--- src/rtl/div_unit.sv ---
// rtl/div_unit.sv - RV32M multi-cycle restoring divider (DIV/DIVU/REM/REMU) with pipeline stall request
// Optional macro DIV_EARLY_OUT_EN: skip iteration for divide-by-zero, signed overflow and |dividend| < |divisor|.
module div_unit #(
    parameter int XLEN = 32
) (
    input  logic            clk,
    input  logic            rst_n,
    input  logic            start,
    input  logic [1:0]      op,
    input  logic [XLEN-1:0] dividend,
    input  logic [XLEN-1:0] divisor,
    input  logic            flush,
    output logic            stall_req,
    output logic            busy,
    output logic            done,
    output logic [XLEN-1:0] result
);
    localparam int CW = $clog2(XLEN + 1);
    localparam logic [XLEN-1:0] MIN_NEG = {1'b1, {(XLEN-1){1'b0}}};

    typedef enum logic [1:0] {IDLE, CALC, DONE} state_t;
    state_t state, state_nxt;

    logic [XLEN-1:0] q, rem, dvs_q, dvd_q;
    logic [CW-1:0]   count;
    logic            rem_op, q_neg, r_neg, dz_q, ovf_q;

    // Operand conditioning for the accept cycle
    logic            op_signed, dvd_neg, dvs_neg, in_dz, in_ovf, accept, early, last;
    logic [XLEN-1:0] dvd_mag, dvs_mag;

    assign op_signed = ~op[0];
    assign dvd_neg   = op_signed & dividend[XLEN-1];
    assign dvs_neg   = op_signed & divisor[XLEN-1];
    assign dvd_mag   = dvd_neg ? -dividend : dividend;
    assign dvs_mag   = dvs_neg ? -divisor : divisor;
    assign in_dz     = (divisor == '0);
    assign in_ovf    = op_signed & (dividend == MIN_NEG) & (divisor == '1);
    assign accept    = (state == IDLE) & start & ~flush;
    assign last      = (count == CW'(XLEN - 1));

`ifdef DIV_EARLY_OUT_EN
    assign early = in_dz | in_ovf | (dvd_mag < dvs_mag);
`else
    assign early = 1'b0;
`endif

    // One restoring step: XLEN+1 bit subtract so the borrow is the compare result
    logic [XLEN:0]   rem_sh, diff;
    logic [XLEN-1:0] q_step, rem_step;

    assign rem_sh   = {rem, q[XLEN-1]};
    assign diff     = rem_sh - {1'b0, dvs_q};
    assign q_step   = {q[XLEN-2:0], ~diff[XLEN]};
    assign rem_step = diff[XLEN] ? rem_sh[XLEN-1:0] : diff[XLEN-1:0];

    function automatic logic [XLEN-1:0] fixup(
        input logic            is_rem,
        input logic            neg_quo,
        input logic            neg_rem,
        input logic            dz,
        input logic            ovf,
        input logic [XLEN-1:0] qm,
        input logic [XLEN-1:0] rm,
        input logic [XLEN-1:0] dvd
    );
        if (dz)
            return is_rem ? dvd : '1;
        else if (ovf)
            return is_rem ? '0 : MIN_NEG;
        else if (is_rem)
            return neg_rem ? -rm : rm;
        else
            return neg_quo ? -qm : qm;
    endfunction

    always_comb begin
        state_nxt = state;
        stall_req = 1'b0;
        case (state)
            IDLE: begin
                if (start && !flush) begin
                    stall_req = 1'b1;
                    state_nxt = early ? DONE : CALC;
                end
            end
            CALC: begin
                stall_req = 1'b1;
                if (flush)
                    state_nxt = IDLE;
                else if (last)
                    state_nxt = DONE;
            end
            DONE:    state_nxt = IDLE;
            default: state_nxt = IDLE;
        endcase
    end

    always_ff @(posedge clk or negedge rst_n) begin
        if (!rst_n) begin
            state <= IDLE;
            busy  <= 1'b0;
            done  <= 1'b0;
        end else begin
            state <= state_nxt;
            busy  <= (state_nxt != IDLE);
            done  <= (state_nxt == DONE);
        end
    end

    always_ff @(posedge clk or negedge rst_n) begin
        if (!rst_n) begin
            q      <= '0;
            rem    <= '0;
            dvs_q  <= '0;
            dvd_q  <= '0;
            count  <= '0;
            rem_op <= 1'b0;
            q_neg  <= 1'b0;
            r_neg  <= 1'b0;
            dz_q   <= 1'b0;
            ovf_q  <= 1'b0;
            result <= '0;
        end else if (accept) begin
            q      <= dvd_mag;
            rem    <= '0;
            dvs_q  <= dvs_mag;
            dvd_q  <= dividend;
            count  <= '0;
            rem_op <= op[1];
            q_neg  <= dvd_neg ^ dvs_neg;
            r_neg  <= dvd_neg;
            dz_q   <= in_dz;
            ovf_q  <= in_ovf;
            if (early)
                result <= fixup(op[1], dvd_neg ^ dvs_neg, dvd_neg, in_dz, in_ovf,
                                '0, dvd_mag, dividend);
        end else if (state == CALC && !flush) begin
            q     <= q_step;
            rem   <= rem_step;
            count <= count + 1'b1;
            if (last)
                result <= fixup(rem_op, q_neg, r_neg, dz_q, ovf_q, q_step, rem_step, dvd_q);
        end
    end
endmodule

--- config.mk ---
export PLATFORM = asap7
export DESIGN_NAME = div_unit
export DESIGN_NICKNAME = d
export VERILOG_FILES = /design/src/rtl/div_unit.sv
export SDC_FILE = /design/constraint.sdc
export NUM_CORES = 1
export LEC_CHECK = 0
export BUFFER_PORTS_ARGS = -buffer_cell BUFx2_ASAP7_75t_R
export CORE_ASPECT_RATIO = 1.1
export CORE_MARGIN = 1
export CORE_UTILIZATION = 45
export CORNER = TC
export CTS_BUF_LIST = BUFx16f_ASAP7_75t_R
export DETAILED_ROUTE_END_ITERATION = 16
export HOLD_SLACK_MARGIN = 15.0
export PLACE_DENSITY = 0.6
export SETUP_SLACK_MARGIN = 2.0
export SYNTH_ARGS = -nofsm -noshare
export SYNTH_HDL_FRONTEND = slang
export SYNTH_SLANG_ARGS = --single-unit
--- constraint.sdc ---
# times in ps, capacitances in fF
create_clock -name clk -period 660 [get_ports clk]
set_input_delay 99 -clock clk [delete_from_list [all_inputs] [get_ports clk]]
set_output_delay 99 -clock clk [all_outputs]
set_load 3 [all_outputs]
Word-level counts from Yosys, hierarchy flattened --
Index checks and enable logic that the tools add are counted.
Operators by class: $add $sub $neg 6, equal/unequal tests 5, mux-type cells 25, bitwise operators 11, reduce and logical (&&, ||, !) cells 8
Operators with widths (number):
- $mux 32 | 17
- $neg 32->32 | 4
- $eq 32x32->1 const B | 2
- $sub 33x32->33 | 1
- $logic_not 32->1 | 1
- $mux 6 | 2
- $add 6x1->6 const B | 1
- $and 1x1->1 | 6
- $eq 6x5->1 const B | 1
- $mux 2 | 3
- $not 1->1 | 4
- $pmux 2 s2 | 1
- $reduce_bool 2->1 | 2
- $reduce_and 3->1 | 1
- $eq 2x1->1 const B | 1
- $eq 2x2->1 const B | 1
- $logic_and 1x1->1 | 2
- $logic_not 2->1 | 1
- $pmux 1 s2 | 1
- $logic_not 1->1 | 1
- $mux 1 | 1
- $xor 1x1->1 | 1
Storage, ports and cells: bits in registers 175, output and inout bits 35

Logic depth before layout (Yosys ltp) --
Gate-level depths: netlist (run 1).
depth in word-level cells 10, gate-level depth with buffers 18, mapped depth without buffers 15

Worst setup path after synthesis (run 1) --
No wires, ideal clock.
path kind input to register, start input dividend[4], end register q[30], arrival time 622.7 ps, required time 651.6 ps, slack 29.0 ps, stages 13, path buffers 0, path through OR5x1 > OR4x1 > OR4x1 > OR5x1 > OR5x1 > OR5x1 > OR3x1 > OR3x1 > OR2x2 > OR3x1 > NAND2x1 > XNOR2x2 > OA21x2
On the way: cells in the longest elaborated chain, start to end 3
Ends and longest elaborated chain:
- start, declared | line 10 | input logic [XLEN-1:0] dividend,
- $neg 32->32 | line 35 | assign dvd_mag = dvd_neg ? -dividend : dividend;
- $mux 32 | line 35
- $mux 32 | line 124 | end else if (accept) begin
- end signal, assigned | line 125 | q <= dvd_mag;
- end signal, assigned | line 139 | q <= q_step;
- end, declared | line 24 | logic [XLEN-1:0] q, rem, dvs_q, dvd_q;
Every way passes these cells. A chain may end at the register's enable or synchronous reset.

Final worst setup path (run 1) --
start register rem[11], end register result[30]
On the way: cells in the longest elaborated chain, start to end 10
Ends and longest elaborated chain:
- start, declared | line 24
- start signal, assigned | line 140 | rem <= rem_step;
- $sub 33x32->33 | line 53 | assign diff = rem_sh - {1'b0, dvs_q};
- $mux 32 / $not 1->1 (equally long branches) | line 55, 54
- $neg 32->32, on equally long branches | line 72, 74
- $mux 32, on equally long branches | line 72, 74
- $mux 32 (*) | line 71 | else if (is_rem)
- $mux 32 (*) | line 69 | else if (ovf)
- $mux 32 (*) | line 67 | if (dz)
- $mux 32 (*) | line 142 | if (last)
- $mux 32 (*) | line 138 | end else if (state == CALC && !flush) begin
- $mux 32 (*) | line 124
- end signal, assigned | line 136 | result <= fixup(op[1], dvd_neg ^ dvs_neg, dvd_neg, in_dz, in_ovf,
- end signal, assigned | line 143 | result <= fixup(rem_op, q_neg, r_neg, dz_q, ovf_q, q_step, rem_step, dvd_q);
- end, declared | line 16 | output logic [XLEN-1:0] result
Every way passes the cells marked *; elsewhere a longest branch is shown, timed or not. The select of a mux whose other input is x is not followed.

==> results of run 1 <==
==> layout make-up <==
| type | instances | area, um^2 |
|---|---|---|
| Timing Repair Buffer | 164 | 13.2 |
| Multi-Input combinational cell | 1285 | 145 |
| Sequential cell | 174 | 66.0 |
| Clock inverter | 14 | 1.98 |
| Fill cell | 2634 | 242 |
| Tap cell | 172 | 5.02 |
| Tie cell | 174 | 7.61 |
| Inverter | 122 | 5.35 |
| Clock buffer | 17 | 5.45 |
==> placed cells by master (no fill, tap or decap), types with 41 or more instances in the layout <==
master and instances:
OR3x1 59, INVx1 122, XNOR2x2 108, BUFx3 56
AND4x1 43, BUFx2 103, DFFASRHQNx1 174, AND3x1 73
NAND2x1 110, AO21x1 158, TIEHIx1 174, AOI21x1 56
AND2x2 122, OA211x2 41, OA21x2 115, XOR2x2 48
==> worst min-delay path by stage <==
stage          slack, ps  startpoint          to  cells past startpoint
2_1_floorplan         55  result[20]  result[20]                      1
3_3_place_gp          58   result[9]   result[9]                      1
3_5_place_dp          58   result[9]   result[9]                      1
4_1_cts               45       rst_n   result[7]                      1
5_1_grt               37       rst_n   result[7]                      1
6_report              33       rst_n   result[7]                      1
==> registers in the layout, summed over array words and instances (netlist names), 6 cells and up <==
signal	flops
dvd_q	32
count	6
dvs_q	32
q	32
result	32
rem	32
==> stage by stage <==
stage | total power, mW | util | cell area (um^2) | TNS (ps) | hold slack, ps
4_1_cts | 1.39 | 0.507 | 249 | 0 | 45.1
6_report | 1.39 | 0.507 | 249 | 0 | 32.5
2_1_floorplan | 0.942 | - | 231 | 0 | 55.2
3_3_place_gp | 1.05 | 0.492 | 242 | -1.17 | 57.9
5_1_grt | 1.43 | 0.507 | 249 | 0 | 36.8
3_5_place_dp | 1.05 | 0.492 | 242 | -18.1 | 57.6
==> synth_stat cells <==
cell type,number,area [um^2]
OA22x2,4,0.583
AO32x1,14,1.63
OR4x1,22,2.25
AO221x1,13,1.90
AND3x1,73,6.39
AO222x2,13,2.27
OA31x2,7,1.53
AO31x2,13,3.03
OR5x1,14,1.63
AND4x1,43,4.39
OA222x2,2,0.350
AO22x1,35,4.59
AOI211x1,11,1.92
DFFASRHQNx1,174,66.0
OR3x1,59,5.16
FAx1,1,0.204
NAND2x1,110,9.62
AO21x1,158,13.8
AOI221x1,7,1.43
NOR3x1,6,0.962
XNOR2x2,108,17.3
INVx1,122,5.34
AOI22x1,13,1.90
XOR2x2,48,7.70
AO211x2,5,1.17
XNOR2x1,1,0.175
MAJx2,7,0.919
OR2x2,33,2.89
OAI22x1,25,3.65
BUFx2,97,7.07
OA21x2,115,11.7
OA211x2,41,4.78
AND2x2,122,10.7
AND5x1,21,2.45
NOR2x1,37,3.24
TIEHIx1,1,0.0437
OAI21x1,37,4.32
NAND3x1,11,1.76
AOI21x1,56,6.53
==> power by group through the flow <==
stage	logic (mW)	registers [mW]	clock network, mW
2_1_floorplan	0.563	0.378	0
3_3_place_gp	0.642	0.405	0
3_5_place_dp	0.646	0.405	0
4_1_cts	0.647	0.400	0.340
5_1_grt	0.677	0.405	0.351
6_report	0.651	0.401	0.338
==> per-layer routing <==
layer  vias to the layer above  GRT usage  share of wire
M7                           -          0              0
M2                       10200      0.313           0.40
M3                        1129      0.241           0.47
M4                         100     0.0418           0.11
M5                           2     0.0231          0.018
M1                        6395          -              -
M6                           0          0              0
==> cell families after synthesis <==
logic type                 count (synthesis)
adders and majority gates                  8
other                                      1
DFF                                      174
xor gates and xnor gates                 157
buffers and inverters                    219
AOI/OAI and AO/OA                        569
and+or+nand+nor                          551
==> critical path: cells and delay by family (launching register included) <==
kind	cells	cell delay, ps
xor+xnor	1	45
buf+inv	1	37
flops	1	84
compound gates	5	126
simple gates	7	303
==> impl_metrics.env, run 1 <==
export IMPL_preCtsSetupSlack_ps=-7.89
export IMPL_synth_comb_area_leader="compound AO/OA/AOI/OAI gates"
export IMPL_power_density_nw_per_um2=5580
export IMPL_postRouteAntennaNets=0
export IMPL_timing_reg2reg_setup_slack_ps=30
export IMPL_cp_startpoint="rem[11]"
export IMPL_yosysUniqueCellTypes=39
export IMPL_intPower_mw=0.835
export IMPL_ios=105
export IMPL_grt_ovfl_total=0
export IMPL_vdd_drop_max_mv=2.52
export IMPL_worst_pin_slew_ps=279
export IMPL_grt_max_degree=108
export IMPL_dp_cells=2091
export IMPL_coreArea_um2=492
export IMPL_synthAdderAreaFrac=0.00503
export IMPL_rr_worst_depth=14
export IMPL_fin_crit_ps=630
export IMPL_reg2reg_from="rem[11]"
export IMPL_worstPathRequired_ps=707
export IMPL_clockBufferDepth=2
export IMPL_cts_tree="built"
export IMPL_cpMostUsedCell="AND4x1"
export IMPL_synth_area_um2=223
export IMPL_switchingPower_mw=0.556
export IMPL_worstReg2RegEnd="result[30]"
export IMPL_wl_m2_um=2450
export IMPL_synth_compound_area_frac=0.301
export IMPL_outcome="finished clean"
export IMPL_wl_m3_um=2920
export IMPL_grt_pass1_vias=15500
export IMPL_postCtsSetupBuffers=0
export IMPL_via_count=17800
export IMPL_initialDrtViolationCount=408
export IMPL_crit_slowest_cell="DFFASRHQNx1"
export IMPL_htree_num_levels=4
export IMPL_synthSimpleGateAreaFrac=0.230
export IMPL_hp_class="in2async"
export IMPL_insertion_delay_ps=76
export IMPL_crit_fanout=9
export IMPL_comb_power_share=0.468
export IMPL_pwr_share_clk=0.243
export IMPL_dieArea_um2=589
export IMPL_yosysWarningCount=1
export IMPL_slew_headroom=0.127
export IMPL_maxSlewViolCount=0
export IMPL_cts_root_buf="BUFx16f"
export IMPL_synthToLayoutAreaGrowth_pct=11.7
export IMPL_layout_cells_non_filler=2122
export IMPL_fin_crit_sh=0.954
export IMPL_endpoint="result[30]"
export IMPL_start_kind="flip-flop"
export IMPL_place_congestion=0.606
export IMPL_yosysSeqAreaShare=0.295
export IMPL_maxCapViolations=0
export IMPL_synth_seq_cells=174
export IMPL_nets=2009
export IMPL_initial_utilization=0.454
export IMPL_syn_inst=1679
export IMPL_dr_pass1_iters=4
export IMPL_setup_viol=0
export IMPL_grt_pass1_wl_um=9150
export IMPL_die_w_um=23.2
export IMPL_dp_hpwl_um=4810
export IMPL_crit_path_end_kind="flip-flop"
export IMPL_avgSynthCellArea_um2=0.133
export IMPL_seq_power_share=0.288
export IMPL_cts_repair_resized=0
export IMPL_drc=0
export IMPL_grt_total_usage=0.126
export IMPL_routedWlPerCell_um=2.91
export IMPL_timing_fmax_mhz=1590
export IMPL_worstPathArrival_ps=677
export IMPL_synth_xor_area_frac=0.113
export IMPL_swShare=0.400
export IMPL_path_class="reg2reg"
export IMPL_layout_drive_gt1_share=0.366
export IMPL_cts_hold_buf=0
export IMPL_slowest_delay_ps=84
export IMPL_path_cells="XNOR2x2 > AND4x1 > AND3x1 > OAI21x1 > AO21x1 > AND4x1 > BUFx3 > OR4x1 > AOI22x1 > AND5x1 > AND5x1 > AND4x1 > AOI21x1 > AOI22x1"
export IMPL_p_leak_nw=200
export IMPL_worst_slack_ps=30.3
export IMPL_die_height_um=25.4
export IMPL_n_antenna_cell=0
export IMPL_rsz0062_at_grt="false"
export IMPL_finalClockSkew_ps=19.7
export IMPL_m4_length_um=691
export IMPL_cts_buffers=17
export IMPL_rows=86
export IMPL_vias_per_cell=8.39
export IMPL_routed_wl_um=6170
export IMPL_clkTransAtPathRegs_ps=15
export IMPL_io_buffers=104
export IMPL_hold_viol=0
export IMPL_cts_sinks=174
No activity file was read; power rests on OpenSTA's default activity.
==> run 2, diff against run 1 <==
==> config.mk (replaced) <==
export PLATFORM = asap7
export DESIGN_NAME = div_unit
export DESIGN_NICKNAME = d
export VERILOG_FILES = /design/src/rtl/div_unit.sv
export SDC_FILE = /design/constraint.sdc
export NUM_CORES = 1
export LEC_CHECK = 0
export CORE_ASPECT_RATIO = 1.1
export CORE_MARGIN = 1
export CORE_UTILIZATION = 60
export CORNER = TC
export CTS_BUF_LIST = BUFx16f_ASAP7_75t_R
export DETAILED_ROUTE_END_ITERATION = 16
export DONT_BUFFER_PORTS = 1
export HOLD_SLACK_MARGIN = 15.0
export PLACE_DENSITY = 0.74
export SETUP_SLACK_MARGIN = 2.0
export SYNTH_ARGS = -nofsm -noshare
export SYNTH_HDL_FRONTEND = slang
export SYNTH_SLANG_ARGS = --single-unit
==> impl_metrics.env, run 2 (synthesis gave the netlist of run 1 again) <==
export IMPL_layout_common_cells="DFFASRHQNx1 (174), TIEHIx1 (174), AO21x1 (158)"
export IMPL_grt_max_degree=174
export IMPL_swShare=0.396
export IMPL_critPathBufInv=2
export IMPL_switchingPower_mw=0.543
export IMPL_worstPathRequired_ps=694
export IMPL_path_cells="XNOR2x2 > AND2x2 > AO32x1 > AOI221x1 > AOI21x1 > OR4x1 > BUFx3 > AND5x1 > BUFx6f > AND4x1 > OR2x2 > XNOR2x2 > AO21x1 > AO21x1 > AOI22x1"
export IMPL_pwr_share_clk=0.245
export IMPL_hp_class="in2async"
export IMPL_finalPower_mw=1.37
export IMPL_grt_total_usage=0.154
export IMPL_crit_path_end_kind="flip-flop"
export IMPL_grt_pass1_wl_um=8670
export IMPL_vdd_drop_max_mv=3.45
export IMPL_start_kind="flip-flop"
export IMPL_multi_input_area_um2=145
export IMPL_dp_hpwl_um=4550
export IMPL_fin_crit_ps=640
export IMPL_rsz0062_at_grt="false"
export IMPL_dr_pass1_iters=5
export IMPL_cts_tree="built"
export IMPL_die_w_um=20.4
export IMPL_intPower_mw=0.828
export IMPL_rows=74
export IMPL_insertion_delay_ps=65
export IMPL_seq_power_share=0.294
export IMPL_dp_cells=1947
export IMPL_timing_reg2reg_setup_slack_ps=20
export IMPL_synthToLayoutAreaGrowth_pct=7.35
export IMPL_p_leak_nw=189
export IMPL_outcome="complete, but fails checks"
export IMPL_routedWlPerCell_um=2.97
export IMPL_clockBufferDepth=2
export IMPL_clkTransAtPathRegs_ps=14
export IMPL_slew_headroom=-0.101
export IMPL_ios=105
export IMPL_preCtsSetupSlack_ps=19.1
export IMPL_place_congestion=0.648
export IMPL_worstPathArrival_ps=674
export IMPL_drc=0
export IMPL_n_antenna_cell=0
export IMPL_power_density_nw_per_um2=5720
export IMPL_nets=1890
export IMPL_worst_slack_ps=19.8
export IMPL_worst_pin_slew_ps=352
export IMPL_comb_power_share=0.461
export IMPL_layout_cells_non_filler=1980
export IMPL_via_count=17400
export IMPL_finalClockSkew_ps=9.31
export IMPL_reg2reg_from="dvs_q[11]"
export IMPL_maxSlewViolCount=31
export IMPL_cp_startpoint="dvs_q[11]"
export IMPL_worstReg2RegEnd="result[23]"
export IMPL_fin_crit_sh=0.970
export IMPL_initial_utilization=0.609
export IMPL_setup_viol=0
export IMPL_dieArea_um2=453
export IMPL_timing_fmax_mhz=1560
export IMPL_final_fill_count=2000
export IMPL_cts_buffers=17
export IMPL_maxCapViolations=0
export IMPL_die_height_um=22.2
export IMPL_crit_fanout=15
export IMPL_coreArea_um2=367
export IMPL_critical_path_depth=15
export IMPL_postRouteAntennaNets=0
export IMPL_grt_pass1_vias=14700
export IMPL_io_buffers=0
export IMPL_layout_drive_gt1_share=0.325
export IMPL_cp_top_family="simple AND/OR/NAND/NOR gates"
export IMPL_hold_viol=0
export IMPL_path_class="reg2reg"
export IMPL_initialDrtViolationCount=446
export IMPL_violations="max-slew violations"
export IMPL_cts_repair_resized=0
export IMPL_grt_ovfl_total=0
export IMPL_slowest_delay_ps=82
export IMPL_vias_per_cell=8.81
export IMPL_final_setup_tns_ps=0
export IMPL_cts_root_buf="BUFx16f"
export IMPL_rr_worst_depth=15
export IMPL_htree_num_levels=4
export IMPL_endpoint="result[23]"
export IMPL_cts_sinks=174
export IMPL_crit_slowest_cell="DFFASRHQNx1"
export IMPL_routed_wl_um=5870
export IMPL_regArea_um2=66.0
==> run 2: cell type report <==
class / instances / share of cell area
multi-input combinational: 1285 / 0.604
sequential: 174 / 0.275
tie: 174 / 0.0318
inverter: 122 / 0.0223
clock buffer: 17 / 0.0228
tap: 148 / 0.0180
timing repair buffer: 45 / 0.0181
clock inverter: 15 / 0.00748
==> run 2: metrics by stage <==
step | hold WS, ps | utilization | instance area, um^2
6_report | 20.3 | 0.653 | 240
5_1_grt | 15.9 | 0.653 | 240
4_1_cts | 15.1 | 0.653 | 240
3_5_place_dp | 58.0 | 0.633 | 232
3_3_place_gp | 57.7 | 0.633 | 232
2_1_floorplan | 55.2 | - | 231
==> run 2: power by group through the flow <==
stage	sequential, mW	clock (mW)	combinational [mW]
floorplan	0.378	0	0.563
global placement	0.404	0	0.617
detailed placement	0.405	0	0.623
CTS	0.400	0.337	0.624
global route	0.405	0.348	0.652
finish	0.403	0.336	0.632
==> run 2: worst min-delay path by stage <==
stage	startpoint	to	slack [ps]	depth (start not counted)
detailed placement	result[14]	result[14]	58	1
global placement	result[9]	result[9]	58	1
CTS	rst_n	dvs_q[15]	15	0
global route	rst_n	dvs_q[23]	16	0
finish	rst_n	dvs_q[12]	20	0
floorplan	result[20]	result[20]	55	1
==> run 2: timing repair <==
| action | in CTS | in global routing |
|---|---|---|
| endpoints found under the setup margin | 0 | 1 |
| hold buffers | 1 | 0 |
| hold endpoints to repair | 2 | 0 |
| setup buffers | 0 | 0 |
==> run 2: routing by layer <==
| layer | vias up | routed length, um | global-route usage | part of all wire |
|---|---|---|---|---|
| M2 | 9637 | 2050 | 0.379 | 0.35 |
| M4 | 121 | 952 | 0.0627 | 0.16 |
| M3 | 1519 | 2750 | 0.290 | 0.47 |
| M6 | 0 | 4 | 0 | 0.00068 |
| M1 | 6159 | - | - | - |
| M7 | - | 0 | 0 | 0 |
| M5 | 4 | 112 | 0.0278 | 0.019 |
==> run 3, diff against run 2 <==
--- a/config.mk
+++ b/config.mk
@@ -5,6 +5,7 @@
 export SDC_FILE = /design/constraint.sdc
 export NUM_CORES = 1
 export LEC_CHECK = 0
+export ABC_AREA = 1
 export CORE_ASPECT_RATIO = 1.1
 export CORE_MARGIN = 1
 export CORE_UTILIZATION = 60
@@ -12,6 +13,7 @@
 export CTS_BUF_LIST = BUFx16f_ASAP7_75t_R
 export DETAILED_ROUTE_END_ITERATION = 16
 export DONT_BUFFER_PORTS = 1
+export GPL_TIMING_DRIVEN = 0
 export HOLD_SLACK_MARGIN = 15.0
 export PLACE_DENSITY = 0.74
 export SETUP_SLACK_MARGIN = 2.0
==> impl_metrics.env, run 3 <==
export IMPL_outcome="finished clean"
export IMPL_io_buffers=0
export IMPL_vias_per_cell=8.00
export IMPL_worst_pin_slew_ps=281
export IMPL_grt_ovfl_total=0
export IMPL_via_count=19200
export IMPL_n_antenna_cell=0
export IMPL_grt_max_degree=99
export IMPL_pwr_share_clk=0.119
export IMPL_coreArea_um2=404
export IMPL_layout_drive_gt1_share=0.192
export IMPL_hold_viol=0
export IMPL_insertion_delay_ps=69
export IMPL_synthToLayoutAreaGrowth_pct=8.57
export IMPL_cts_tree="built"
export IMPL_worstReg2RegEnd="result[10]"
export IMPL_yosys_area_top_type="DFFASRHQNx1"
export IMPL_cts_buffers=17
export IMPL_postRouteAntennaNets=0
export IMPL_maxCapViolations=0
export IMPL_worstPathArrival_ps=683
export IMPL_routed_wl_um=6630
export IMPL_dr_pass1_iters=4
export IMPL_synth_main_ff_cell="DFFASRHQNx1"
export IMPL_timing_fmax_mhz=1560
export IMPL_p_leak_nw=193
export IMPL_hp_class="in2async"
export IMPL_ios=105
export IMPL_stdcell_area_um2=265
export IMPL_initial_utilization=0.604
export IMPL_grt_pass1_vias=16900
export IMPL_yosys_area_top_type_share=0.270
export IMPL_yosysUniqueCellTypes=40
export IMPL_switchingPower_mw=1.53
export IMPL_routedWlPerCell_um=2.76
export IMPL_timing_reg2reg_setup_slack_ps=17
export IMPL_drc=0
export IMPL_swShare=0.539
export IMPL_fin_crit_ps=643
export IMPL_critPathBufInv=6
export IMPL_yosysWarningCount=1
export IMPL_slowest_delay_ps=70
export IMPL_crit_fanout=10
export IMPL_crit_slowest_cell="DFFASRHQNx1"
export IMPL_avgSynthCellArea_um2=0.120
export IMPL_path_class="reg2reg"
export IMPL_preCtsSetupSlack_ps=-7.88
export IMPL_syn_inst=2027
export IMPL_layout_cells_non_filler=2399
export IMPL_slew_headroom=0.123
export IMPL_synth_seq_cells=174
export IMPL_finalClockSkew_ps=12.3
export IMPL_setup_viol=0
export IMPL_dp_hpwl_um=5270
export IMPL_initialDrtViolationCount=358
export IMPL_reg2reg_from="q[31]"
export IMPL_final_common_cell="NOR2x1"
export IMPL_nets=2302
export IMPL_maxSlewViolCount=0
export IMPL_seq_power_share=0.147
export IMPL_dieArea_um2=491
export IMPL_synth_most_common_cell="NOR2x1"
export IMPL_clkTransAtPathRegs_ps=14
export IMPL_synth_area_um2=244
export IMPL_path_cells="INVx1 > NOR2x1 > FAx1 > INVx1 > NOR2x1 > OAI21x1 > OAI21x1 > AOI21x1 > OAI21x1 > BUFx6f > NAND2x2 > BUFx6f > AOI21x1 > NOR2x2 > NAND2x2 > BUFx3 > OAI21x1 > NAND3x2 > INVx1 > NAND2x1 > AND3x1 > OAI21x1 > AOI22x1"
export IMPL_cts_root_buf="BUFx16f"
export IMPL_vdd_drop_max_mv=3.90
export IMPL_cpMostUsedCell="OAI21x1"
export IMPL_place_congestion=0.650
export IMPL_fin_crit_sh=0.974
export IMPL_grt_total_usage=0.161
export IMPL_comb_power_share=0.734
export IMPL_worst_slack_ps=17.3
export IMPL_grt_pass1_wl_um=9650
export IMPL_die_height_um=23.2
export IMPL_intPower_mw=1.31
export IMPL_power_density_nw_per_um2=10700
export IMPL_dp_cells=2356
export IMPL_layout_common_cells="NOR2x1 (264), INVx1 (246), NAND2x1 (198)"
export IMPL_crit_path_end_kind="flip-flop"
export IMPL_yosys_top_cells_area="DFFASRHQNx1 (27%), NOR2x1 (9.5%), AOI21x1 (8.0%), OAI21x1 (7.4%), NAND2x1 (7.1%)"
export IMPL_clockBufferDepth=2
export IMPL_cts_sinks=174
export IMPL_rows=78
export IMPL_yosysSeqAreaShare=0.270
export IMPL_place_area_um2=256
export IMPL_htree_num_levels=4
export IMPL_worstPathRequired_ps=700
export IMPL_cp_top_family="simple AND/OR/NAND/NOR gates"
export IMPL_ys_top_cells_by_count="NOR2x1 (265), INVx1 (244), NAND2x1 (197), DFFASRHQNx1 (174), AO21x1 (171)"
export IMPL_async_flop_share=1.00
export IMPL_rr_worst_depth=23
export IMPL_die_w_um=21.2
export IMPL_start_kind="flip-flop"
-- run 3: cell type report --
cell class	count	area, um^2
plain buffers	106	9.70
multi-input cells	1500	158
fillers	2313	139
well taps	156	4.55
inverters	247	10.8
clock buffers	17	5.45
repair buffers	11	1.04
tie cells	174	7.61
clock inverters	14	2.00
flip-flops and latches	174	66.0
-- run 3: power by group through the flow --
stage | Sequential [mW] | Combinational (mW) | Clock [mW]
3_3_place_gp | 0.419 | 2.01 | 0
6_report | 0.417 | 2.08 | 0.338
4_1_cts | 0.415 | 2.04 | 0.340
2_1_floorplan | 0.406 | 1.81 | 0
3_5_place_dp | 0.420 | 2.02 | 0
5_1_grt | 0.420 | 2.16 | 0.349
-- run 3: metal layers --
metal | GRT usage | vias to the layer above | wire length [um]
M4 | 0.0377 | 195 | 792
M5 | 0.0465 | 10 | 279
M1 | - | 6948 | -
M6 | 0 | 0 | 13
M3 | 0.353 | 1447 | 3450
M2 | 0.342 | 10600 | 2090
M7 | 0 | - | 0
-- run 3: how the worst max path moves through the flow --
stage	from	end	depth (start not counted)
3_5_place_dp	q[31]	result[10]	21
5_1_grt	q[31]	result[19]	24
4_1_cts	q[31]	result[26]	22
2_1_floorplan	q[31]	result[30]	22
6_report	q[31]	result[10]	23
3_3_place_gp	q[31]	result[10]	21
-- run 3: worst reg2reg max path: stages (launching register included) --
cell and delay, ps:
DFFASRHQNx1 70, INVx1 25, NOR2x1 24, FAx1 46
INVx1 24, NOR2x1 17, OAI21x1 13, OAI21x1 26
AOI21x1 27, OAI21x1 21, BUFx6f 24, NAND2x2 11
BUFx6f 25, AOI21x1 26, NOR2x2 24, NAND2x2 28
BUFx3 24, OAI21x1 19, NAND3x2 38, INVx1 23
NAND2x1 14, AND3x1 31, OAI21x1 18, AOI22x1 21
-- run 3: kinds of logic (layout without fill, tap and decap cells) --
| group | after synthesis | after routing | share of synthesized area |
|---|---|---|---|
| compound gates | 627 | 627 | 0.282 |
| xor+xnor | 118 | 118 | 0.0776 |
| fa+ha+maj | 1 | 1 | 0.000837 |
| buf+inv | 353 | 395 | 0.0840 |
| flops | 174 | 174 | 0.270 |
| other cells | 1 | 174 | 0.000179 |
| simple gates | 753 | 754 | 0.285 |
-- run 3: stage by stage --
stage	setup TNS (ps)	hold slack, ps	util	total power, mW
after floorplan	0	55.1	-	2.21
after global placement	-4.91	57.2	0.634	2.43
after detailed placement	-47.3	58.6	0.634	2.44
after CTS	0	16.2	0.654	2.79
after global routing	-0.708	20.5	0.656	2.93
final	0	26.5	0.656	2.84
-- run 3: what timing repair did --
action,4_1_cts,5_1_grt
pin swaps,1,7
endpoints found under the hold margin,41,0
resized for setup,0,4
endpoints found under the setup margin,19,17
hold buffers,3,0
setup buffers,1,7
cloned,0,1
